==> config.mk <==
export PLATFORM = asap7
export DESIGN_NAME = counter_ctrl
export DESIGN_NICKNAME = d
export VERILOG_FILES = /design/src/rtl/counter_ctrl.sv
export SDC_FILE = /design/constraint.sdc
export NUM_CORES = 1
export LEC_CHECK = 0
export BUFFER_PORTS_ARGS = -buffer_cell BUFx3_ASAP7_75t_R
export CAP_MARGIN = 40
export CORE_AREA = 1 1 16.4 16.6
export CORNER = BC
export CTS_CLUSTER_SIZE = 8
export DETAILED_ROUTE_END_ITERATION = 6
export DIE_AREA = 0 0 17.4 17.6
export PLACE_DENSITY = 0.81
export SLEW_MARGIN = 20
export SYNTH_ARGS = -nofsm -noshare
export SYNTH_HDL_FRONTEND = slang
export SYNTH_SLANG_ARGS = --single-unit
==> constraint.sdc <==
# times in ps, capacitances in fF
create_clock -name clk -period 870 [get_ports clk]
set_input_delay 261 -clock clk [delete_from_list [all_inputs] [get_ports clk]]
set_output_delay 261 -clock clk [all_outputs]
set_load 5 [all_outputs]
==> src/rtl/counter_ctrl.sv <==
// Host-side MMIO controller for the performance counter: drives state/interval,
// snapshots the counter value, and halts automatically after a programmable run length.
module counter_ctrl #(
    parameter int          CNT_W        = 32,
    parameter int unsigned INTERVAL_RST = 1
) (
    input  logic             clk,
    input  logic             rst,
    input  logic             wr_en,
    input  logic             rd_en,
    input  logic [1:0]       addr,
    input  logic [CNT_W-1:0] wdata,
    output logic [CNT_W-1:0] rdata,
    output logic             rvalid,
    output logic [7:0]       state,
    output logic [CNT_W-1:0] interval,
    input  logic [CNT_W-1:0] counter,
    output logic             done
);

    typedef enum logic [7:0] {
        ST_RESET = 8'd0,
        ST_RUN   = 8'd1,
        ST_HALT  = 8'd2
    } state_t;

    localparam logic [1:0] A_CTRL     = 2'd0;
    localparam logic [1:0] A_INTERVAL = 2'd1;
    localparam logic [1:0] A_LIMIT    = 2'd2;
    localparam logic [1:0] A_SNAP     = 2'd3;

    localparam logic [1:0] CMD_RESET = 2'd0;
    localparam logic [1:0] CMD_RUN   = 2'd1;
    localparam logic [1:0] CMD_HALT  = 2'd2;
    localparam logic [1:0] CMD_SNAP  = 2'd3;

    state_t           state_q;
    logic [CNT_W-1:0] run_limit;
    logic [CNT_W-1:0] run_cnt;
    logic [CNT_W-1:0] snapshot;
    logic             wr_err;

    logic             ctrl_wr;
    logic [CNT_W:0]   cnt_inc;
    logic             limit_hit;
    logic [CNT_W-1:0] ctrl_word;
    logic [CNT_W-1:0] rd_mux;

    assign state    = state_q;
    assign ctrl_wr  = wr_en && (addr == A_CTRL);

    // Extra bit keeps run_cnt+1 from wrapping past an all-ones limit.
    assign cnt_inc   = {1'b0, run_cnt} + (CNT_W+1)'(1);
    assign limit_hit = (state_q == ST_RUN) && (run_limit != '0) &&
                       (cnt_inc >= {1'b0, run_limit}) && !ctrl_wr;

    always_comb begin
        ctrl_word      = '0;
        ctrl_word[9]   = done;
        ctrl_word[8]   = wr_err;
        ctrl_word[7:0] = state_q;
        rd_mux         = ctrl_word;
        case (addr)
            A_CTRL:     rd_mux = ctrl_word;
            A_INTERVAL: rd_mux = interval;
            A_LIMIT:    rd_mux = run_limit;
            A_SNAP:     rd_mux = snapshot;
            default:    rd_mux = ctrl_word;
        endcase
    end

    always_ff @(posedge clk) begin
        if (rst) begin
            state_q   <= ST_RESET;
            interval  <= CNT_W'(INTERVAL_RST);
            run_limit <= '0;
            run_cnt   <= '0;
            snapshot  <= '0;
            rdata     <= '0;
            rvalid    <= 1'b0;
            done      <= 1'b0;
            wr_err    <= 1'b0;
        end else begin
            // Read mux sees pre-write register values.
            rvalid <= rd_en;
            if (rd_en)
                rdata <= rd_mux;

            if (state_q == ST_RUN)
                run_cnt <= run_cnt + CNT_W'(1);

            if (limit_hit) begin
                state_q <= ST_HALT;
                done    <= 1'b1;
            end

            if (wr_en) begin
                case (addr)
                    A_CTRL: begin
                        case (wdata[1:0])
                            CMD_RESET: begin
                                state_q  <= ST_RESET;
                                run_cnt  <= '0;
                                done     <= 1'b0;
                                wr_err   <= 1'b0;
                                interval <= CNT_W'(INTERVAL_RST);
                            end
                            CMD_RUN: begin
                                state_q <= ST_RUN;
                                done    <= 1'b0;
                            end
                            CMD_HALT: begin
                                if (state_q == ST_RUN)
                                    state_q <= ST_HALT;
                            end
                            CMD_SNAP: snapshot <= counter;
                            default: ;
                        endcase
                    end
                    A_INTERVAL: begin
                        if (state_q == ST_RUN)
                            wr_err <= 1'b1;
                        else
                            interval <= (wdata == '0) ? CNT_W'(1) : wdata;
                    end
                    A_LIMIT: run_limit <= wdata;
                    default: ;
                endcase
            end
        end
    end

endmodule

### Word level (Yosys, flattened, before mapping)

Index checks and enable logic that the tools add are counted.

| storage, ports and cells | value |
|---|---|
| register bits | 171 |
| input bits | 70 |
| output and inout port bits | 74 |
| word-level logic and storage cells | 58 |

| operators by class | value |
|---|---|
| add/sub/neg operators | 2 |
| $lt $le $gt $ge | 1 |
| equality and inequality tests | 10 |
| mux-type cells | 21 |
| reduce and logical (&&, ||, !) cells | 15 |

Operators with widths:

| kind | count |
|---|---|
| two-way mux 32 bit | 7 |
| one-hot mux 32 bit (4 select lines) | 1 |
| one-hot mux 32 bit (2 select lines) | 1 |
| adder 32 x 1 -> 33 bit (second input constant) | 1 |
| greater-or-equal comparator 33 x 32 -> 1 bit | 1 |
| adder 32 x 1 -> 32 bit (second input constant) | 1 |
| zero test 32 bit | 1 |
| two-way mux 8 bit | 4 |
| nonzero test 32 bit | 1 |
| one-hot mux 8 bit (3 select lines) | 1 |
| equality test 2 bit (second input constant) | 4 |
| equality test 8 x 1 -> 1 bit (second input constant) | 1 |
| AND reduction 4 bit | 2 |
| two-way mux 1 bit | 6 |
| equality test 2 x 1 -> 1 bit (second input constant) | 2 |
| logical AND 1 bit | 4 |
| zero test 2 bit | 2 |
| != test 2 bit (second input constant) | 2 |
| AND reduction 3 bit | 1 |
| != test 2 x 1 -> 1 bit (second input constant) | 1 |
| one-hot mux 1 bit (2 select lines) | 1 |
| AND reduction 2 bit | 1 |
| nonzero test 2 bit | 1 |
| OR reduction 2 bit | 1 |
| zero test 1 bit | 1 |

### Logic depth before layout (Yosys ltp)

Gate-level depths: netlist (run 1).

| depth | value |
|---|---|
| depth in word-level cells | 9 |
| gate-level depth with buffers | 14 |
| depth with buffers taken out | 11 |

### Least setup slack after synthesis (run 1)

OpenSTA, ideal clock, no wires.

| timing path | value |
|---|---|
| kind | input port to flip-flop |
| start | input port addr[1] |
| end | register interval[22] |
| library setup time | 15.1 ps |
| arrival time | 416.7 ps |
| data required time | 854.9 ps |
| slack | 438.3 ps |
| stages | 8 |
| path buffers | 3 |
| cells stage by stage | BUFx2 -> INVx1 -> OA211x2 -> OA21x2 -> BUFx2 -> BUFx2 -> NOR2x1 -> OA21x2 |

| on the way | value |
|---|---|
| longest elaborated chain between the ends | 3 |
| elaborated cells on any way between the ends | 7 |
| classes of those cells | eq/ne (3); mux (1); reduce/logical (3) |

Ends and longest elaborated chain:

| what | line | RTL |
|---|---|---|
| start, declared | 11 | `input logic [1:0] addr,` |
| equality test 2 x 1 -> 1 bit or zero test 2 bit (tied branches) | 98 | `case (addr)` |
| != test 2 bit (no source line) (tied with other cells) | n/a |  |
| AND reduction 4 bit (no source line) | n/a |  |
| end signal, assigned | 75 | `interval <= CNT_W'(INTERVAL_RST);` |
| end signal, assigned | 106 | `interval <= CNT_W'(INTERVAL_RST);` |
| end signal, assigned | 124 | `interval <= (wdata == '0) ? CNT_W'(1) : wdata;` |
| end, declared | 16 | `output logic [CNT_W-1:0] interval,` |

Parallel ways exist; a longest one is shown, timed or not.
A chain may end at the register's enable or synchronous reset.

### Final worst setup path (run 1)

| timing path | value |
|---|---|
| start | input port addr[0] |
| end | register interval[20] |

Same word-level chain as after synthesis.

==> results of run 1 <==
## where the power goes
group | switching (mW) | total (mW) | internal [mW]
logic | 0.0514 | 0.101 | 0.0497
clock network | 0.136 | 0.274 | 0.138
registers | 0.00930 | 0.317 | 0.308
## routing by layer
metal | track usage [%] | vias to the layer above | part of all wire (%)
M7 | 0 | - | 0
M2 | 26.26 | 5546 | 35
M5 | 3.011 | 0 | 3.0
M3 | 24.71 | 706 | 50
M1 | - | 3968 | -
M4 | 4.218 | 91 | 12
M6 | 0 | 0 | 0
## critical path, cell delays in order
cell,delay [ps]
BUFx3,32
BUFx16f,33
INVx1,33
OA21x2,63
BUFx16f,33
AND3x1,22
OA21x2,16
## layout make-up
| type | count | area, um2 |
|---|---|---|
| Sequential cell | 171 | 49.86 |
| Multi-Input combinational cell | 708 | 73.91 |
| Clock buffer | 19 | 3.878 |
| Inverter | 123 | 5.395 |
| Tap cell | 114 | 3.324 |
| Fill cell | 1225 | 82.71 |
| Clock inverter | 13 | 2.479 |
| Timing Repair Buffer | 152 | 14.46 |
## metrics by stage
| step | hold slack, ps | std cells | setup slack [ps] |
|---|---|---|---|
| after floorplan | 35.18 | 1088 | 438.3 |
| after global placement | 36.20 | 1262 | 315.1 |
| after detailed placement | 36.99 | 1268 | 347.8 |
| after CTS | 37.38 | 1300 | 414.5 |
| after global routing | 38.02 | 1300 | 396.9 |
| final | 36.98 | 1300 | 395.2 |
## how the worst max path moves through the flow
| stage | startpoint | slack, ps | to | cells past startpoint |
|---|---|---|---|---|
| 3_5_place_dp | addr[0] | 348 | interval[18] | 7 |
| 2_1_floorplan | addr[1] | 438 | interval[22] | 8 |
| 4_1_cts | addr[0] | 415 | interval[20] | 7 |
| 5_1_grt | addr[0] | 397 | interval[20] | 7 |
| 6_report | addr[0] | 395 | interval[20] | 7 |
| 3_3_place_gp | addr[0] | 315 | interval[22] | 5 |
## cells by family (layout without fill, tap and decap cells)
kind of cell	Yosys count	after routing	synth area share, %
AO/OA/AOI/OAI	281	281	24.45
adder cells (fa/ha/maj)	2	2	0.1935
AND/OR/NAND/NOR	398	398	26.65
buffers and inverters	209	307	8.742
flip-flops	171	171	36.77
XOR/XNOR	27	27	3.194
## flip-flops by register name, summed over array words and instances, names as in the netlist
name and cells:
rdata 32, wr_err 1, interval 32, run_cnt 32
rvalid 1, state 8, run_limit 32, done 1
snapshot 32
## layout by cell type (no fill, tap or decap), types with 3 or more instances in the layout
cell          Yosys  routed
NOR3x1            4       4
AO32x1            6       6
AND3x1           72      72
OR4x1            17      16
XOR2x2           14      14
OA211x2         143     143
OR3x1            51      50
AOI21x1          11      11
AO221x1           3       3
OA21x2           46      46
INVx6             0       3
BUFx16f           0       4
OR5x1            12      12
DFFHQNx1        171     171
AOI211x1          7       7
NAND2x1         123     123
OAI21x1          14      14
NOR2x1           60      60
AO22x1            3       3
AND4x1           11      11
AND5x1            3       3
INVx1           123     122
CKINVDCx5p33      0       3
OA222x2           9       9
OR2x2            11      11
AOI22x1           4       4
AND2x2           31      31
XNOR2x2          13      13
AO21x1           26      26
BUFx3             2     146
BUFx10            0      16
==> results.toml, run 1 <==
[setup_path]
critPathRequiredTime_ps = 920
r2r-end = "state[1]"
worst-setup-path-type = "in -> reg"
crit_path_end_kind = "register"
critPathMaxFanout = 44
r2r_cells = 11
r2r_slack_ps = 410
worstPathArrival_ps = 525
reg2reg_from = "run_cnt[1]"
worst_setup_path_start_kind = "primary input"

[route]
drt-m2-wl_mm = 1.048
wirelength_mm = 3.029
first_iter_violations = 387
drtPass1Iterations = 4
dr_total_vias = 10310
postRouteAntennaNets = 0
via_per_inst = 7.932
dr_wl_m4_um = 372
drc = 0
wire_per_inst_um = 2.330
dr_wl_m3_mm = 1.516

[place]
placed_area_um2 = 147.0
io_buffer_count = 143
dp_hpwl_mm = 2.228
gp_congestion = 0.5699

[clocking]
clockBufferDepth = 2
cts-resized-gates = 0
postCtsHoldBufs = 0
htree_levels = 4
cts_buffers = 17
cts-root-buf = "BUFx4"
path_clk_slew_ps = 13
cts_tree = "built"
clk_latency_ps = 66
cts_sinks = 171
cts_setup_buffers = 0

[global_route]
grt_max_degree = 69
grt_pass1_wl_mm = 4.700
overflow = 0
grt_pass1_vias = 9366
grt_use_total_pct = 11.96

[timing]
slew_headroom_pct = 48.05
min_period_ps = 474.8
finalSetupViolCount = 0
fmax_mhz = 2106
fin_crit_sh_pct = 54.58
fin_tns_setup_ps = 0
hold_viol = 0
timing.final.max_slew_violations = 0
tightest_slew_ps = 166.2
clock_skew_ps = 6.599
rsz0062_at_grt = "false"

[synth]
synth_cell_types = 39
synthTopCellsByArea = "DFFHQNx1 37%, OA211x2 12%, NAND2x1 7.9%"
yosys_warnings = 1
avgSynthCellArea_um2 = 0.1246
netlist_instances = 1088
yosys.area.top_type = "DFFHQNx1"
ys_ff_latch = 171
synth_top_cell_area_share_pct = 36.77
synth.most_common_cell = "DFFHQNx1"
synth_flop_cell = "DFFHQNx1"
ys_seq_area_share_pct = 36.77
synth.net_count = 1158
ys_top_cells_by_count = "171 x DFFHQNx1, 143 x OA211x2, 123 x INVx1, 123 x NAND2x1, 81 x BUFx2"
async_reset_ff_share_pct = 0
synth_area_um2 = 135.6

[layout]
antenna_cells = 0
areaGrowthSynthToFinish_pct = 13.06
fin_util_pct = 64.96
fin_nets = 1243
drive_above_1_share_pct = 39.12
postLayoutCellArea_um2 = 153.3

[floorplanning]
initial_core_util_pct = 57.45
ios = 144
core_um2 = 236.0
die_area_um2 = 306.2
fp.dieH_um = 17.60
die_w_um = 17.40
num_rows = 57

[power]
power_density_nw_per_um2 = 4520
leakagePower_nw = 103.4
ir_drop_mv = 2.857
p_total_mw = 0.6930

[job]
maxCapViolations = 0

[run_status]
status = "completed"

[hold_path]
hold-path-cell-count = 1
whs_endpoint = "wr_err"
hold_class = "reg -> reg"
min-delay-start = "wr_err"
(Power assumes the default switching activity.)
==> inputs of run 2 (changes only) <==
==> constraint.sdc (replaced) <==
# times in ps, capacitances in fF
create_clock -name clk -period 440 [get_ports clk]
set_input_delay 132 -clock clk [delete_from_list [all_inputs] [get_ports clk]]
set_output_delay 132 -clock clk [all_outputs]
set_load 5 [all_outputs]
==> results.toml, run 2 (synthesis results as in run 1) <==
[floorplanning]
core_um2 = 236.0
num_rows = 57
ios = 144
initial_core_util_pct = 57.45
fp.dieH_um = 17.60
die_w_um = 17.40
die_area_um2 = 306.2

[global_route]
overflow = 0
grt_pass1_wl_mm = 4.769
grt_max_degree = 61
grt_use_total_pct = 12.10
grt_pass1_vias = 9539

[hold_path]
hold_class = "reg -> reg"

[setup_path]
worstPathArrival_ps = 445
worstPathCellList = "OR4x2 -> OR4x1 -> OR5x1 -> OA21x2 -> AOI221x1 -> NAND3x1 -> OR5x1 -> OR3x1 -> AO21x1 -> OA211x2 -> OAI21x1"
worst-setup-path-type = "reg -> reg"
critPathMaxFanout = 11
cp.buffers_inverters = 0
cpLargestDelayFamily = "simple AND/OR/NAND/NOR gates"
worst_setup_path_start_kind = "register"
crit_path_end_kind = "register"
crit_top_cell = "OR5x1"
cpPeakStageDelay_ps = 63
slowest_stage = "OR5x1"
critPathRequiredTime_ps = 493

[route]
postRouteAntennaNets = 0
drc = 0
wire_per_inst_um = 2.336
wirelength_mm = 3.053
first_iter_violations = 370
via_per_inst = 7.957
drtPass1Iterations = 4
dr_total_vias = 10400

[timing]
timing.final.max_slew_violations = 0
slew_headroom_pct = 55.26
finalSetupViolCount = 0
fmax_mhz = 2556
hold_viol = 0
worst_hold_slack_ps = 37.02
fin_crit_sh_pct = 88.92
fin_tns_setup_ps = 0
rsz0062_at_grt = "false"
tightest_slew_ps = 143.2
min_period_ps = 391.3
clock_skew_ps = 4.609

[layout]
fin_nets = 1250
postLayoutCellArea_um2 = 153.6
antenna_cells = 0
fin_util_pct = 65.09
areaGrowthSynthToFinish_pct = 13.30
drive_above_1_share_pct = 39.48
layout_commonest_cell = "DFFHQNx1"
final_cell_mix = "171 x DFFHQNx1, 153 x BUFx3, 143 x OA211x2"

[clocking]
cts_sinks = 171
postCtsHoldBufs = 0
cts-resized-gates = 0
cts_tree = "built"
clk_latency_ps = 64
cts_buffers = 17
cts-root-buf = "BUFx4"
htree_levels = 4
clockBufferDepth = 2
cts_setup_buffers = 0
path_clk_slew_ps = 14

[power]
leakagePower_nw = 103.6
p_total_mw = 1.443
power_density_nw_per_um2 = 9391
ir_drop_mv = 3.687

[run_status]
status = "completed"

[place]
dp_hpwl_mm = 2.272
placed_area_um2 = 146.9
io_buffer_count = 143
gp_congestion = 0.5762

[job]
maxCapViolations = 0
run 2: changes by cell type in the layout (fill, tap and decap cells not counted), sizes merged:
cell and change:
BUF +12, INV -2, CKINVDC -3
run 2: final cells by class:
class	instances	area, um2
Fill cell	1211	82.39
Multi-Input combinational cell	708	73.91
Sequential cell	171	49.86
Timing Repair Buffer	159	14.43
Inverter	123	5.395
Clock buffer	24	5.336
Tap cell	114	3.324
Clock inverter	8	1.371
run 2: routing by layer:
| layer | up-vias | global-route usage, % | wire length, um |
|---|---|---|---|
| M1 | 3982 | - | - |
| M2 | 5603 | 26.83 | 1072 |
| M3 | 722 | 25.59 | 1545 |
| M4 | 93 | 3.707 | 358 |
| M5 | 0 | 2.556 | 77 |
| M6 | 0 | 0 | 0 |
| M7 | - | 0 | 0 |
run 2: worst paths after layout:
| check | from | end | slack (ps) | depth (start not counted) |
|---|---|---|---|---|
| setup / recovery | run_cnt[11] | state[1] | 49 | 11 |
| hold / removal | wr_err | wr_err | 37 | 1 |
| setup reg to reg | run_cnt[11] | state[1] | 49 | 11 |
| hold reg to reg | wr_err | wr_err | 37 | 1 |
run 2: stage by stage:
stage               instances  setup slack, ps
CTS                      1307            53.77
global route             1307            39.71
detailed placement       1275            51.83
finish                   1307            48.74
floorplan                1088            91.25
global placement         1274            57.80
run 2: power breakdown:
part | total [mW] | internal, mW | switching [mW]
sequential | 0.628 | 0.610 | 0.0185
combinational | 0.199 | 0.0975 | 0.102
clock | 0.616 | 0.360 | 0.255
total | 1.44 | 1.07 | 0.375
run 2: worst reg2reg max path, stage delays in order (launching register included):
cell,delay [ps]
DFFHQNx1,58
OR4x2,48
OR4x1,41
OR5x1,63
OA21x2,32
AOI221x1,18
NAND3x1,12
OR5x1,30
OR3x1,21
AO21x1,21
OA211x2,29
OAI21x1,9
==> inputs of run 3 (changes only) <==
--- a/config.mk
+++ b/config.mk
@@ -5,13 +5,14 @@
 export SDC_FILE = /design/constraint.sdc
 export NUM_CORES = 1
 export LEC_CHECK = 0
+export ABC_AREA = 1
 export BUFFER_PORTS_ARGS = -buffer_cell BUFx3_ASAP7_75t_R
 export CAP_MARGIN = 40
-export CORE_AREA = 1 1 16.4 16.6
+export CORE_AREA = 1 1 16.6 16.8
 export CORNER = BC
 export CTS_CLUSTER_SIZE = 8
 export DETAILED_ROUTE_END_ITERATION = 6
-export DIE_AREA = 0 0 17.4 17.6
+export DIE_AREA = 0 0 17.6 17.8
 export PLACE_DENSITY = 0.81
 export SLEW_MARGIN = 20
 export SYNTH_ARGS = -nofsm -noshare
==> results.toml, run 3 <==
[global_route]
overflow = 0
grt_max_degree = 62
grt_use_total_pct = 11.85
grt_pass1_wl_mm = 4.785
grt_pass1_vias = 9504

[route]
dr_wl_m3_mm = 1.582
via_per_inst = 7.520
drt-m2-wl_mm = 1.054
drtPass1Iterations = 4
dr_total_vias = 10160
drc = 0
wirelength_mm = 3.066
first_iter_violations = 259
postRouteAntennaNets = 0
dr_wl_m4_um = 358
maxUsedRoutingLayer = "M5"
wire_per_inst_um = 2.269

[timing]
clock_skew_ps = 4.940
slew_headroom_pct = 54.99
timing.final.max_slew_violations = 0
min_period_ps = 346.5
finalSetupViolCount = 0
fin_tns_setup_ps = 0
fin_crit_sh_pct = 78.74
tightest_slew_ps = 144.0
fmax_mhz = 2886
hold_viol = 0
worst_hold_slack_ps = 36.79
rsz0062_at_grt = "false"

[synth]
synth_area_um2 = 139.2
yosys_warnings = 1
synth.most_common_cell = "INVx1"
avgSynthCellArea_um2 = 0.1252
async_reset_ff_share_pct = 0
netlist_instances = 1112
ys_top_cells_by_count = "172 x INVx1, 171 x DFFHQNx1, 132 x NAND2x1, 132 x OA211x2, 75 x NOR2x1"
ys_ff_latch = 171
synth.net_count = 1182
ys_seq_area_share_pct = 35.83
synth_flop_cell = "DFFHQNx1"
synth_top_cell_area_share_pct = 35.83
synth_cell_types = 33
synthTopCellsByArea = "DFFHQNx1 36%, OA211x2 11%, NAND2x1 8.3%"
yosys.area.top_type = "DFFHQNx1"

[setup_path]
worst-setup-path-type = "reg -> reg"
slowest_stage = "DFFHQNx1"
critPathMaxFanout = 7
worst_setup_path_start_kind = "register"
cpPeakStageDelay_ps = 59
worstPathCellList = "NOR2x2 -> NAND2x2 -> NOR2x2 -> NAND2x2 -> NOR2x2 -> NAND2x2 -> XOR2x1 -> OAI21x1 -> NOR2x1 -> NAND2x1 -> NOR2x1 -> NAND2x1 -> NOR2x1 -> OAI21x1 -> NAND2x1 -> AOI21x1"
crit_path_end_kind = "register"
critPathRequiredTime_ps = 491
worstPathArrival_ps = 397

[floorplanning]
initial_core_util_pct = 57.15
die_area_um2 = 313.3
core_um2 = 243.5
fp.dieH_um = 17.80
ios = 144
num_rows = 58
die_w_um = 17.60

[clocking]
cts_buffers = 17
clk_latency_ps = 64
path_clk_slew_ps = 16
cts-root-buf = "BUFx4"
cts_setup_buffers = 0
cts_sinks = 171
htree_levels = 4
cts-resized-gates = 0
clockBufferDepth = 2
cts_tree = "built"
postCtsHoldBufs = 0

[layout]
areaGrowthSynthToFinish_pct = 13.74
fin_nets = 1293
drive_above_1_share_pct = 34.90
layoutNonFillerInstCount = 1351
fill_cells = 1218
antenna_cells = 0
final_cell_mix = "171 x INVx1, 171 x DFFHQNx1, 154 x BUFx3"

[place]
dp_hpwl_mm = 2.340
io_buffer_count = 143
gp_congestion = 0.5838
dpl.cell_count = 1320

[job]
maxCapViolations = 0

[hold_path]
hold_class = "reg -> reg"

[run_status]
status = "completed"

[power]
power_density_nw_per_um2 = 9155
swShare_pct = 29.08
internal_power_mw = 1.028
seqPwrFrac_pct = 44.0
leakagePower_nw = 101.1
ir_drop_mv = 4.348
clkPwrFrac_pct = 39.3
power_frac_comb_pct = 16.7
switchingPower_mw = 0.4214
p_total_mw = 1.449
-- run 3: changes by cell type in the layout (fill, tap and decap cells not counted), sizes merged, moves of 19 or more --
cell	delta
OAI21	+44
INV	+50
AO221	+21
OR3	-50
NOR2	+21
NAND2	+19
AOI21	+35
AO21	+38
AND3	-67
-- run 3: cells by family (layout without fill, tap and decap cells) --
family | Yosys count | in the layout | synth area share, %
AO/OA/AOI/OAI | 369 | 369 | 29.87
AND/OR/NAND/NOR | 301 | 301 | 21.51
flip-flops | 171 | 171 | 35.83
adder cells (fa/ha/maj) | 3 | 3 | 0.2828
XOR/XNOR | 31 | 31 | 3.614
buffers and inverters | 237 | 360 | 8.904
-- run 3: cell type report --
type	count	area, um2	area share, %
timing repair buffer	157	13.91	8.786
clock inverter	12	2.377	1.501
clock buffer	19	4.243	2.680
inverter	172	7.538	4.761
multi-input combinational	704	77.00	48.64
tap	116	3.383	2.137
sequential	171	49.86	31.50
-- run 3: worst paths after layout --
check             startpoint        to  slack, ps  cells after the start
setup / recovery  run_cnt[0]  state[0]         94                     16
hold / removal          done      done         37                      1
setup reg to reg  run_cnt[0]  state[0]         94                     16
hold reg to reg         done      done         37                      1
-- run 3: power groups by stage --
stage / Clock, mW / Combinational, mW / Sequential, mW
6_report: 0.569 / 0.242 / 0.638
5_1_grt: 0.588 / 0.252 / 0.639
4_1_cts: 0.569 / 0.242 / 0.639
3_5_place_dp: 0 / 0.241 / 0.657
3_3_place_gp: 0 / 0.239 / 0.657
2_1_floorplan: 0 / 0.184 / 0.654
-- run 3: critical path, delay by kind of cell (launching register included) --
family	cells	cell delay, ps
AOI/OAI and AO/OA	3	42
xor gates and xnor gates	1	10
DFF	1	59
and+or+nand+nor	12	213
-- run 3: routing by layer --
layer / vias to the layer above / global-route usage, %
M7: - / 0
M5: 0 / 2.223
M3: 684 / 25.31
M4: 93 / 3.250
M2: 5415 / 26.71
M1: 3968 / -
M6: 0 / 0
-- run 3: stage by stage --
stage / instance area [um2] / util, % / setup WS (ps)
floorplan: 139.2 / - / 130.5
global placement: 151.7 / 62.28 / 84.52
detailed placement: 151.7 / 62.28 / 82.35
CTS: 158.3 / 65.00 / 99.96
global route: 158.3 / 65.00 / 81.65
finish: 158.3 / 65.00 / 93.55
